$ cat src/rtl/serial_loader_pkg.sv
// Shared definitions for the serial word loader: default word length,
// matching bit-counter width and the controller state encoding.
package serial_loader_pkg;

    localparam int WIDTH_DEFAULT = 16;
    localparam int CNT_W_DEFAULT = $clog2(WIDTH_DEFAULT);

    typedef enum logic [1:0] {
        IDLE  = 2'd0,
        SHIFT = 2'd1,
        DONE  = 2'd2
    } state_t;

endpackage

$ cat src/rtl/serial_loader.sv
// Serial word loader: accepts a parallel word with a direction request and
// streams it one bit per cycle into a downstream shift register, so that
// after WIDTH load cycles the downstream register holds the captured word.
module serial_loader
    import serial_loader_pkg::*;
#(
    parameter int WIDTH = WIDTH_DEFAULT
) (
    input  logic             clk,
    input  logic             reset,
    input  logic             in_valid,
    output logic             in_ready,
    input  logic [WIDTH-1:0] in_word,
    input  logic             in_dir,
    output logic             data,
    output logic             load,
    output logic             direction,
    output logic             done
);

    // Counter width follows WIDTH; a 1-bit word still needs a 1-bit counter.
    localparam int CNT_W = (WIDTH > 1) ? $clog2(WIDTH) : 1;
    localparam logic [CNT_W-1:0] LAST_BIT = CNT_W'(WIDTH - 1);

    state_t           state_reg, state_next;
    logic [CNT_W-1:0] cnt_reg, cnt_next;
    logic [WIDTH-1:0] word_reg, word_next;
    logic             dir_reg, dir_next;
    logic [CNT_W-1:0] bit_idx;

    // State, counter and captured word/direction registers.
    always_ff @(posedge clk) begin
        if (reset) begin
            state_reg <= IDLE;
            cnt_reg   <= '0;
            word_reg  <= '0;
            dir_reg   <= 1'b0;
        end else begin
            state_reg <= state_next;
            cnt_reg   <= cnt_next;
            word_reg  <= word_next;
            dir_reg   <= dir_next;
        end
    end

    // Next-state logic: capture only in IDLE, walk the counter in SHIFT,
    // and leave SHIFT on the last bit instead of letting the counter wrap.
    always_comb begin
        state_next = state_reg;
        cnt_next   = cnt_reg;
        word_next  = word_reg;
        dir_next   = dir_reg;
        case (state_reg)
            IDLE: begin
                if (in_valid) begin
                    word_next  = in_word;
                    dir_next   = in_dir;
                    cnt_next   = '0;
                    state_next = SHIFT;
                end
            end
            SHIFT: begin
                if (cnt_reg == LAST_BIT) begin
                    state_next = DONE;
                end else begin
                    cnt_next = cnt_reg + 1'b1;
                end
            end
            DONE: begin
                state_next = IDLE;
            end
            default: begin
                state_next = IDLE;
            end
        endcase
    end

    // Moore outputs: the serial bit is picked by index from the held word
    // (LSB first for right shifts, MSB first for left shifts).
    always_comb begin
        in_ready = 1'b0;
        load     = 1'b0;
        done     = 1'b0;
        data     = 1'b0;
        bit_idx  = dir_reg ? (LAST_BIT - cnt_reg) : cnt_reg;
        case (state_reg)
            IDLE: begin
                in_ready = 1'b1;
            end
            SHIFT: begin
                load = 1'b1;
                data = word_reg[bit_idx];
            end
            DONE: begin
                done = 1'b1;
            end
            default: begin
                in_ready = 1'b0;
            end
        endcase
    end

    // Direction select follows the captured request and holds between words.
    assign direction = dir_reg;

endmodule

$ cat config.mk
export PLATFORM = ihp-sg13g2
export DESIGN_NAME = serial_loader
export DESIGN_NICKNAME = d
export VERILOG_FILES = /design/src/rtl/serial_loader_pkg.sv /design/src/rtl/serial_loader.sv
export SDC_FILE = /design/constraint.sdc
export NUM_CORES = 1
export LEC_CHECK = 0
export BUFFER_PORTS_ARGS = -buffer_cell sg13g2_buf_2
export CAP_MARGIN = 20
export CORE_UTILIZATION = 53
export CTS_BUF_LIST = sg13g2_buf_4
export CTS_CLUSTER_DIAMETER = 150
export DETAILED_ROUTE_END_ITERATION = 6
export GPL_ROUTABILITY_DRIVEN = 0
export PLACE_DENSITY_LB_ADDON = 0.3
export SETUP_SLACK_MARGIN = 0.15
export SLEW_MARGIN = 5
export SYNTH_ARGS = -nofsm -noshare
export SYNTH_HDL_FRONTEND = slang
export SYNTH_SLANG_ARGS = --single-unit
$ cat constraint.sdc
create_clock -name clk -period 0.92 [get_ports clk]
set_input_delay 0.184 -clock clk [delete_from_list [all_inputs] [get_ports clk]]
set_output_delay 0.184 -clock clk [all_outputs]
set_load 0.05 [all_outputs]
# Yosys cells after proc, flatten, opt, wreduce, memory -nomap -nowiden
# Cells that the tools add are included.
[totals]
ff_bits = 23
input_bits = 20
output_inout_bits = 5
wordCells = 31
[op_classes]
addsub = 2
magnitude_cmp = 1
eq_ne = 6
mux = 13
reduce_logical = 5
[ops]
columns = ["op", "count"]
rows = [
  ["2-to-1 mux 4 bit", 3],
  ["case mux 4 bit (2 select lines)", 1],
  ["!= test 2 bit (second input constant)", 3],
  ["< comparator 4 x 5 -> 1 bit (second input constant)", 1],
  ["2-to-1 mux 1 bit", 5],
  ["adder 4 x 1 -> 4 bit (second input constant)", 1],
  ["binary-select mux 1 bit (select 4 bit)", 1],
  ["equality test 4 bit (second input constant)", 1],
  ["2-to-1 mux 2 bit", 2],
  ["case mux 2 bit (2 select lines)", 1],
  ["AND reduction 2 bit", 2],
  ["subtractor 4 bit (first input constant)", 1],
  ["AND reduction 3 bit", 1],
  ["equality test 2 x 1 -> 1 bit (second input constant)", 1],
  ["equality test 2 bit (second input constant)", 1],
  ["zero test 2 bit", 1],
  ["nonzero test 2 bit", 1],
]

# Longest topological paths before layout
# Gate-level depths: netlist (run 1).
[depth]
depth_word = 5
mapped_depth = 7
ltp_nobuf = 5

# Worst setup path before layout (run 1)
# No wires, ideal clock.
[synth_timing]
path_kind = "flip-flop to output port"
from = "register dir_reg (netlist: direction)"
to = "output port data"
t_arrival_ns = 1.084
path_slack_ns = -0.348
path_stages_with_launch = 7
cell_sequence = "dfrbpq_1 > buf_8 > and2_1 > mux2_1 > a22oi_1 > a221oi_1 > a21o_1"
[synth_between]
elab_chain_len = 4
[synth_lines]
columns = ["item", "line_no", "text"]
rows = [
  ["start: declaration", "serial_loader.sv:28", "logic dir_reg, dir_next;"],
  ["start signal: assignment", "serial_loader.sv:42", "dir_reg <= dir_next;"],
  ["2-to-1 mux 4 bit", "serial_loader.sv:85", "bit_idx = dir_reg ? (LAST_BIT - cnt_reg) : cnt_reg;"],
  ["binary-select mux 1 bit (select 4 bit)", "serial_loader.sv:92", "data = word_reg[bit_idx];"],
  ["2-to-1 mux 1 bit (implied by the code)", "serial_loader.sv:92", ""],
  ["2-to-1 mux 1 bit", "serial_loader.sv:86", "case (state_reg)"],
  ["end: declaration", "serial_loader.sv:15", "output logic data,"],
]
# Every way passes these cells. The select of a mux whose other input is x is not followed.

# Final worst setup path (run 1)
[layout_timing]
from = "register cnt_reg[0]"
to = "output port data"
[layout_between]
elab_chain_len = 5
[layout_lines]
columns = ["item", "line_no", "text"]
rows = [
  ["start: declaration", "serial_loader.sv:26", "logic [CNT_W-1:0] cnt_reg, cnt_next;"],
  ["start signal: assignment", "serial_loader.sv:40", "cnt_reg <= cnt_next;"],
  ["subtractor 4 bit", "serial_loader.sv:85", ""],
  ["2-to-1 mux 4 bit *", "serial_loader.sv:85", ""],
  ["binary-select mux 1 bit (select 4 bit) *", "serial_loader.sv:92", ""],
  ["2-to-1 mux 1 bit (implied by the code) *", "serial_loader.sv:92", ""],
  ["2-to-1 mux 1 bit *", "serial_loader.sv:86", ""],
]
# Every way passes the cells marked *; elsewhere a longest branch is shown, timed or not. The select of a mux whose other input is x is not followed.

==> reports/qor.yml, run 1 <==
power_and_ir_drop:
  comb_power_share_pct: 21.7
  switchingPower_mw: 0.508
  share_seq_of_total_power_pct: 59.4
  p_leak_nw: 86.5
  cellInternalPower_mw: 1.91
  power.total_mw: 2.42
  powerDensity_mw_per_mm2: 586
  swShare_pct: 21.0
  pwr-share-clk_pct: 18.8
  vdd.ir_drop.worst_mv: 12.6
clocking:
  hold_buffers: 0
  cts_num_sinks: 23
  cts_tree: "built"
  numCtsBuffers: 5
  cts.path.max_buffers: 2
  path_clk_slew_ns: 0.06
  cts_root_buf: "buf_4"
  clock_latency_ns: 0.20
  cts-htree-levels: 2
floorplanning:
  fp.dieH_um: 106
  die_w_um: 106
  io_pins: 25
  die-area_sq_mm: 0.0113
  start_util_pct: 56.0
  rows: 18
  core_area_sq_mm: 0.00480
  n_tap_cell: 0
sta:
  timing_hold_violations_final: 0
  fin_tns_setup_ns: -3.12
  period_share_pct: 160
  drv_fanout: 0
  finClkSkew_ns: 0.0147
  holdWs_ns: 0.149
  slew-limit-headroom_pct: 90.6
  max_freq_ghz: 0.677
  slew_viol_final: 0
  worst_pin_slew_ns: 0.235
  setup_viol: 27
  period_needed_ns: 1.48
  setup_ws_ns: -0.556
  grt_setup_unrepaired: "yes"
place:
  hpwl_um: 4190
  postPlaceCellArea_sq_mm: 0.00329
  port_buffers: 24
synth:
  syn_inst: 174
  yosysTopAreaCell: "dfrbpq_1"
  yosysUniqueCellTypes: 29
  syn_avg_cell_area_sq_um: 15.4
  ys.flop_type: "dfrbpq_1"
  synth_area_leaders: "dfrbpq_1, nand2_1, a21oi_1, buf_8, nand2b_1"
  synth_common_cells: "nand2_1, a21oi_1, dfrbpq_1"
  synth.top_cell.area_share_pct: 41.9
  synth_seq_cells: 23
  synth.most_common_cell: "nand2_1"
  synth-seq-area-share_pct: 41.9
  syn-cell-area_sq_mm: 0.00269
  yosysWarnings: 1
route:
  routed_wl_um: 6910
  wl_per_cell_um: 24.1
  ant_nets: 0
  drt-pass1-iter-count: 4
  drt_iter0_drc: 135
  via_per_inst: 5.79
  drcViolationCount: 0
  via_count: 1663
finish:
  largest_reg_flops: 16
  num_antenna_cells: 0
  drive_gt1_share_pct: 46.0
  area_growth_pct: 53.7
  fin_nets: 306
  fin_area_sq_mm: 0.00413
grt:
  grt_pass1_wl_um: 9840
  grt.overflow.total: 0
  antenna_found_initial: 0
  grt_max_degree: 9
  grt_pass1_vias: 1524
  grt_usage_pct: 8.15
flow_run:
  drv_cap: 0
worst_setup_path:
  cp_slowest_cell: "dfrbpq_2"
  start_kind: "flop"
  required_ns: 0.74
  arrival_ns: 1.29
  cp.buffers_inverters: 3
  max_stage_delay_ns: 0.24
  cp-end-kind: "primary output"
  crit_type: "reg2out"
  crit_chain: "buf_8 -> buf_1 -> nor2_1 -> a21oi_1 -> a21oi_1 -> nand3b_1 -> a21o_2 -> buf_8"
  crit_family: "compound AO/OA/AOI/OAI gates"
  crit_fanout: 3
worst_hold_path:
  min_path_type: "in2reg"
outcome:
  status: "finished, violations left"
  violations: "setup timing"
-- power by group through the flow --
stage	Sequential, mW	Combinational [mW]	Clock (mW)
final	1.44	0.527	0.456
after CTS	1.44	0.455	0.453
after global placement	1.45	0.296	0
after floorplan	1.45	0.258	0
after global routing	1.44	0.558	0.510
after detailed placement	1.45	0.310	0
-- kinds of logic (layout without fill, tap and decap cells) --
logic type | Yosys count | in the layout | share of synthesized area (%)
compound gates | 34 | 34 | 12.2
buf+inv | 14 | 105 | 10.3
flops | 23 | 23 | 41.9
mux | 7 | 7 | 5.00
other cells | 1 | 23 | 0.270
simple gates | 95 | 95 | 30.3
-- area by class of cell --
| cell class | instances | area (sq um) |
|---|---|---|
| multi-input combinational | 136 | 1540 |
| clock buffer | 5 | 72.6 |
| tie | 23 | 167 |
| clock inverter | 3 | 16.3 |
| fill | 149 | 670 |
| timing repair buffer | 97 | 1200 |
| sequential | 23 | 1140 |
-- worst min-delay path: cells and delay by family --
| family | cells | cell delay (ns) |
|---|---|---|
| AO/OA/AOI/OAI | 1 | 0.05 |
| AND/OR/NAND/NOR | 1 | 0.03 |
| buffers and inverters | 1 | 0.06 |
-- placed cells by master (no fill, tap or decap), drive strengths merged --
cell type,synthesis,routed
nor4,1,1
nand2,44,44
or3,1,1
a221oi,1,1
nand3b,5,5
or2,2,2
o21ai,3,3
and2,5,5
a22oi,4,4
mux2,7,7
nand3,4,4
nor3,1,1
a21o,2,2
inv,0,3
a21oi,24,24
and3,1,1
nand4,4,4
buf,14,102
nor2b,7,7
and4,1,1
tiehi,1,23
nand2b,11,11
nor2,8,8
dfrbpq,23,23
-- what timing repair did --
action,4_1_cts,5_1_grt
setup buffers,16,10
pin swaps,34,26
endpoints found under the setup margin,28,28
gates resized for setup,74,17
gates cloned,0,0
-- per-stage QoR --
step / cells / util (%) / setup slack, ns
6_report: 287 / 86.1 / -0.556
5_1_grt: 287 / 86.1 / -0.631
4_1_cts: 277 / 82.1 / -0.437
3_5_place_dp: 253 / 68.6 / -0.255
3_3_place_gp: 253 / 68.6 / -0.233
2_1_floorplan: 196 / - / -0.194
-- path summary, 6_finish.rpt --
path	start	to	slack, ns	depth (start not counted)
worst max-delay path	cnt_reg[0]$_SDFFE_PP0P_	data	-0.56	8
worst min-delay path	in_word[11]	word_reg[11]$_SDFFE_PP0P_	0.15	3
worst max register to register	cnt_reg[0]$_SDFFE_PP0P_	state_reg[0]$_SDFFE_PP0P_	-0.35	10
worst min register to register	word_reg[10]$_SDFFE_PP0P_	word_reg[10]$_SDFFE_PP0P_	0.32	2
-- metal layers --
metal | up-vias | wire length (um) | GRT usage, %
Metal1 | 812 | - | -
Metal2 | 741 | 3550 | 22.6
Metal3 | 108 | 2530 | 10.6
Metal4 | 2 | 793 | 1.13
Metal5 | - | 33 | 0
Power figures use the tool's default switching activity.
==> run 2, diff against run 1 <==
--- a/config.mk
+++ b/config.mk
@@ -12,7 +12,8 @@
 export CTS_CLUSTER_DIAMETER = 150
 export DETAILED_ROUTE_END_ITERATION = 6
 export GPL_ROUTABILITY_DRIVEN = 0
-export PLACE_DENSITY_LB_ADDON = 0.3
+export GPL_TIMING_DRIVEN = 0
+export PLACE_DENSITY_LB_ADDON = 0.08
 export SETUP_SLACK_MARGIN = 0.15
 export SLEW_MARGIN = 5
 export SYNTH_ARGS = -nofsm -noshare
==> run 2 against run 1 <==
Against the previous run:
- the run still ends with setup timing unresolved
- cell count shrank 8.4%
- highest routed layer is now Metal4
- largest cell class unchanged
- sequential share of layout area shrank 0.52 points
- first-iteration DRC count grew 69%
- wire length shrank 4.8%
- die area is the same
- total power grew 1.8%
- worst setup slack lost 0.078 ns
- core utilization grew 1.5 points
==> reports/qor.yml, run 2 (synthesis gave the netlist of run 1 again) <==
worst_setup_path:
  start_kind: "flop"
  crit_type: "reg2out"
  required_ns: 0.74  # about the same
  crit_chain: "buf_16 -> buf_2 -> buf_16 -> buf_16 -> nand2_1 -> nand3_1 -> nand4_1 -> a21oi_2 -> a21o_2 -> buf_8"
  cp_slowest_cell: "dfrbpq_2"
  arrival_ns: 1.37  # +0.08 ns
  crit_fanout: 8  # +5
  max_stage_delay_ns: 0.21  # -0.03 ns
  cp_common_cell: "buf_16"
  cp-end-kind: "primary output"
route:
  drt_iter0_drc: 228  # +69%
  wl_per_cell_um: 25.0  # +3.9%
  via_per_inst: 5.99  # +3.4%
  routed_wl_um: 6580  # -4.8%
  wl_metal4_um: 540  # -32%
  ant_nets: 0  # unchanged
  drt-pass1-iter-count: 4  # unchanged
  via_count: 1575  # -5.3%
  drcViolationCount: 0  # unchanged
  routed-wl-metal3_um: 2420  # -4.4%
  drt-metal2-wl_um: 3620  # +1.9%
finish:
  fin_nets: 282  # -7.8%
  drive_gt1_share_pct: 44.1  # -1.9 points
  stdcell_count: 263  # -8.4%
  layout_common_cells: "buf_2, nand2_1, tiehi"
  final_common_cell: "buf_2"
  fin_area_sq_mm: 0.00420  # +1.8%
  num_antenna_cells: 0  # unchanged
  area_growth_pct: 56.4
  largest_reg_flops: 16  # unchanged
power_and_ir_drop:
  powerDensity_mw_per_mm2: 587  # about the same
  vdd.ir_drop.worst_mv: 8.99  # -29%
  share_seq_of_total_power_pct: 58.3  # -1.1 points
  switchingPower_mw: 0.489  # -3.7%
  cellInternalPower_mw: 1.98  # +3.2%
  power.total_mw: 2.47  # +1.8%
  comb_power_share_pct: 23.9  # +2.2 points
  p_leak_nw: 87.8  # +1.6%
  pwr-share-clk_pct: 17.8  # -1.0 points
  swShare_pct: 19.9  # -1.1 points
grt:
  grt_pass1_vias: 1503  # -1.4%
  grt_usage_pct: 8.04  # -0.10 points
  grt_max_degree: 9  # unchanged
  antenna_found_initial: 0  # unchanged
  grt_pass1_wl_um: 9650  # -1.9%
  grt.overflow.total: 0  # unchanged
sta:
  period_needed_ns: 1.55  # +0.0784 ns
  setup_viol: 24  # -11%
  max_freq_ghz: 0.643  # -5.0%
  worst_pin_slew_ns: 0.250  # +0.0148 ns
  drv_fanout: 0  # unchanged
  slew-limit-headroom_pct: 90.0  # -0.59 points
  setup_ws_ns: -0.635  # -0.0784 ns
  fin_tns_setup_ns: -2.73  # +0.397 ns
  slew_viol_final: 0  # unchanged
  timing_hold_violations_final: 0  # unchanged
  period_share_pct: 169  # +8.5 points
  grt_setup_unrepaired: "yes"
  finClkSkew_ns: 0.00534  # -0.00937 ns
floorplanning:
  rows: 18  # unchanged
  die-area_sq_mm: 0.0113  # unchanged
  die_w_um: 106  # unchanged
  start_util_pct: 56.0  # unchanged
  core_area_sq_mm: 0.00480  # unchanged
  io_pins: 25  # unchanged
  fp.dieH_um: 106  # unchanged
  n_tap_cell: 0  # unchanged
place:
  place_inst: 233  # -7.9%
  hpwl_um: 3930  # -6.2%
  port_buffers: 24  # unchanged
  postPlaceCellArea_sq_mm: 0.00334  # +1.4%
clocking:
  path_clk_slew_ns: 0.05  # about the same
  hold_buffers: 0  # unchanged
  cts-htree-levels: 2  # unchanged
  cts_num_sinks: 23  # unchanged
  numCtsBuffers: 5  # unchanged
  cts.path.max_buffers: 2  # unchanged
  cts_root_buf: "buf_4"
  clock_latency_ns: 0.20  # about the same
  cts_tree: "built"
outcome:
  status: "finished, violations left"
  violations: "setup timing"
worst_hold_path:
  min_path_type: "in2reg"
flow_run:
  drv_cap: 0  # unchanged
-- run 2: final timing paths --
| check | from | endpoint | slack, ns | depth (start not counted) |
|---|---|---|---|---|
| worst min register to register | word_reg[10]$_SDFFE_PP0P_ | word_reg[10]$_SDFFE_PP0P_ | 0.30 | 2 |
| worst max register to register | cnt_reg[0]$_SDFFE_PP0P_ | cnt_reg[0]$_SDFFE_PP0P_ | -0.17 | 9 |
| worst min-delay path | in_word[9] | word_reg[9]$_SDFFE_PP0P_ | 0.15 | 3 |
| worst max-delay path | cnt_reg[0]$_SDFFE_PP0P_ | data | -0.63 | 10 |
-- run 2: layer usage --
metal / part of all wire, % / global-route usage [%] / up-vias
Metal5: 0 / 0 / -
Metal1: - / - / 767
Metal3: 37 / 10.7 / 95
Metal4: 8.2 / 0.567 / 0
Metal2: 55 / 22.5 / 713
-- run 2: timing repair --
item / 4_1_cts / 5_1_grt
pin swaps: 13 / 11
setup endpoints to repair: 25 / 27
gates resized for setup: 64 / 17
setup buffers: 13 / 9
-- run 2: critical path, delay by kind of cell, from the launching register on --
family	cells	cell delay, ns
compound gates	2	0.25
buf+inv	5	0.41
flops	1	0.21
simple gates	3	0.30
-- run 2: layout make-up --
type                            count  area [sq um]
Fill cell                         146           597
Multi-Input combinational cell    136          1480
Timing Repair Buffer               59           927
Sequential cell                    23          1130
Clock inverter                      3          16.3
Tie cell                           23           167
Buffer                             14           406
Clock buffer                        5          72.6
-- run 2: power groups by stage --
stage | logic (mW) | clock network [mW] | registers, mW
2_1_floorplan | 0.258 | 0 | 1.45
3_3_place_gp | 0.329 | 0 | 1.45
3_5_place_dp | 0.355 | 0 | 1.45
4_1_cts | 0.537 | 0.443 | 1.44
5_1_grt | 0.621 | 0.477 | 1.44
6_report | 0.589 | 0.438 | 1.44
-- run 2: metrics by stage --
step | hold slack, ns | util (%) | worst slack [ns]
after global routing | 0.141 | 87.6 | -0.706
final | 0.152 | 87.6 | -0.635
after detailed placement | 0.293 | 69.6 | -0.684
after floorplan | 0.237 | - | -0.194
after CTS | 0.142 | 84.5 | -0.576
after global placement | 0.288 | 67.6 | -0.281
==> run 3, diff against run 2 <==
--- a/config.mk
+++ b/config.mk
@@ -13,7 +13,7 @@
 export DETAILED_ROUTE_END_ITERATION = 6
 export GPL_ROUTABILITY_DRIVEN = 0
 export GPL_TIMING_DRIVEN = 0
-export PLACE_DENSITY_LB_ADDON = 0.08
+export PLACE_DENSITY_LB_ADDON = 0.2
 export SETUP_SLACK_MARGIN = 0.15
 export SLEW_MARGIN = 5
 export SYNTH_ARGS = -nofsm -noshare
==> run 3 against run 2 <==
Against the previous run:
- the flow still finishes with violations (setup timing)
- via count fell by 4.6%
- flip-flop and latch count stayed put
- fmax grew 5.9%
- highest routed layer unchanged
- core utilization rose by 0.30 points
- sequential power hardly changed
==> reports/qor.yml, run 3 (synthesis gave the netlist of run 1 again) <==
sta:
  slew_viol_final: 0  # unchanged
  setup_viol: 25  # +4.2%
  drv_fanout: 0  # unchanged
  period_share_pct: 160  # -9.4 points
  finClkSkew_ns: 0.00779  # +0.00245 ns
  grt_setup_unrepaired: "yes"
  timing_hold_violations_final: 0  # unchanged
  period_needed_ns: 1.47  # -0.0861 ns
  worst_pin_slew_ns: 0.257  # +0.00776 ns
  setup_ws_ns: -0.549  # +0.0861 ns
  slew-limit-headroom_pct: 89.7  # -0.31 points
  max_freq_ghz: 0.681  # +5.9%
  holdWs_ns: 0.146  # -0.00613 ns
worst_setup_path:
  cp-end-kind: "primary output"
  arrival_ns: 1.28  # -0.09 ns
  required_ns: 0.74  # about the same
  crit_fanout: 8  # unchanged
  start_kind: "flop"
  crit_type: "reg2out"
finish:
  final_common_cell: "buf_2"
  layout_common_cells: "buf_2, nand2_1, tiehi"
  area_growth_pct: 57.0
  fin_area_sq_mm: 0.00422  # +0.35%
  num_antenna_cells: 0  # unchanged
  largest_reg_flops: 16  # unchanged
  fin_nets: 281  # -0.35%
  drive_gt1_share_pct: 46.2  # +2.1 points
place:
  postPlaceCellArea_sq_mm: 0.00334  # unchanged
  hpwl_um: 4170  # +6.0%
  port_buffers: 24  # unchanged
floorplanning:
  core_area_sq_mm: 0.00480  # unchanged
  rows: 18  # unchanged
  io_pins: 25  # unchanged
  fp.dieH_um: 106  # unchanged
  n_tap_cell: 0  # unchanged
  start_util_pct: 56.0  # unchanged
  die_w_um: 106  # unchanged
  die-area_sq_mm: 0.0113  # unchanged
route:
  drt_iter0_drc: 254  # +11%
  via_per_inst: 5.74  # -4.2%
  wl_per_cell_um: 23.0  # -8.0%
  via_count: 1503  # -4.6%
  drcViolationCount: 0  # unchanged
  ant_nets: 0  # unchanged
  routed_wl_um: 6030  # -8.4%
  drt-pass1-iter-count: 4  # unchanged
grt:
  grt_pass1_wl_um: 9480  # -1.8%
  grt_usage_pct: 7.79  # -0.25 points
  antenna_found_initial: 0  # unchanged
  grt_pass1_vias: 1488  # -1.0%
  grt_max_degree: 9  # unchanged
  grt.overflow.total: 0  # unchanged
outcome:
  status: "finished, violations left"
  violations: "setup timing"
worst_hold_path:
  min_path_type: "in2reg"
clocking:
  hold_buffers: 0  # unchanged
  cts_root_buf: "buf_4"
  cts_tree: "built"
  cts-htree-levels: 2  # unchanged
  numCtsBuffers: 5  # unchanged
  path_clk_slew_ns: 0.05  # about the same
  cts.path.max_buffers: 2  # unchanged
  cts_num_sinks: 23  # unchanged
  clock_latency_ns: 0.19  # about the same
power_and_ir_drop:
  vdd.ir_drop.worst_mv: 8.26  # -8.0%
  power.total_mw: 2.47  # +0.13%
  powerDensity_mw_per_mm2: 585  # -0.22%
  p_leak_nw: 89.9  # +2.3%
flow_run:
  drv_cap: 0  # unchanged
==> run 3: path summary, 6_finish.rpt <==
check / startpoint / to / slack, ns / cells after the start
worst max register to register: state_reg[0]$_SDFFE_PP0P_ / direction$_SDFFE_PP0P_ / -0.14 / 10
worst min-delay path: reset / word_reg[10]$_SDFFE_PP0P_ / 0.15 / 2
worst min register to register: word_reg[11]$_SDFFE_PP0P_ / word_reg[11]$_SDFFE_PP0P_ / 0.32 / 2
worst max-delay path: cnt_reg[0]$_SDFFE_PP0P_ / data / -0.55 / 10
==> run 3: layer usage <==
layer   track usage, %  routed length (um)  vias up  part of all wire [%]
Metal3            10.5                2230       88                    37
Metal1               -                   -      762                     -
Metal2            21.0                3160      653                    52
Metal4            1.09                 639        0                    11
Metal5               0                   0        -                     0
==> run 3: cell type report <==
| type | instances | area (sq um) |
|---|---|---|
| timing repair buffer | 58 | 956 |
| clock buffer | 5 | 72.6 |
| buffer | 14 | 385 |
| clock inverter | 3 | 16.3 |
| sequential | 23 | 1130 |
| multi-input combinational | 136 | 1490 |
| fill | 140 | 582 |
| tie | 23 | 167 |
==> run 3: power breakdown <==
part,switching [mW],internal [mW]
logic,0.228,0.358
clock network,0.236,0.211
registers,0.0254,1.41
total,0.489,1.98
==> run 3: timing repair <==
item	4_1_cts	5_1_grt
setup endpoints to repair	26	27
pin swaps	11	12
resized for setup	61	26
setup buffers	9	12
endpoints found under the hold margin	0	0
cloned	0	0
==> run 3: metrics by stage <==
step	cells	utilization, %	setup TNS (ns)	setup slack [ns]
floorplan	196	-	-0.420	-0.194
global placement	220	67.6	-0.265	-0.262
detailed placement	233	69.6	-5.66	-0.698
CTS	250	82.5	-1.81	-0.531
global route	262	87.9	-4.39	-0.617
finish	262	87.9	-2.88	-0.549
==> run 3: critical path, cell delays in order, from the launching register on <==
cell      delay, ns
dfrbpq_2       0.21
buf_16         0.08
buf_16         0.07
buf_16         0.07
buf_16         0.07
nand2b_1       0.09
nand3_1        0.06
nand4_1        0.11
a21oi_1        0.10
a21o_2         0.14
buf_8          0.09
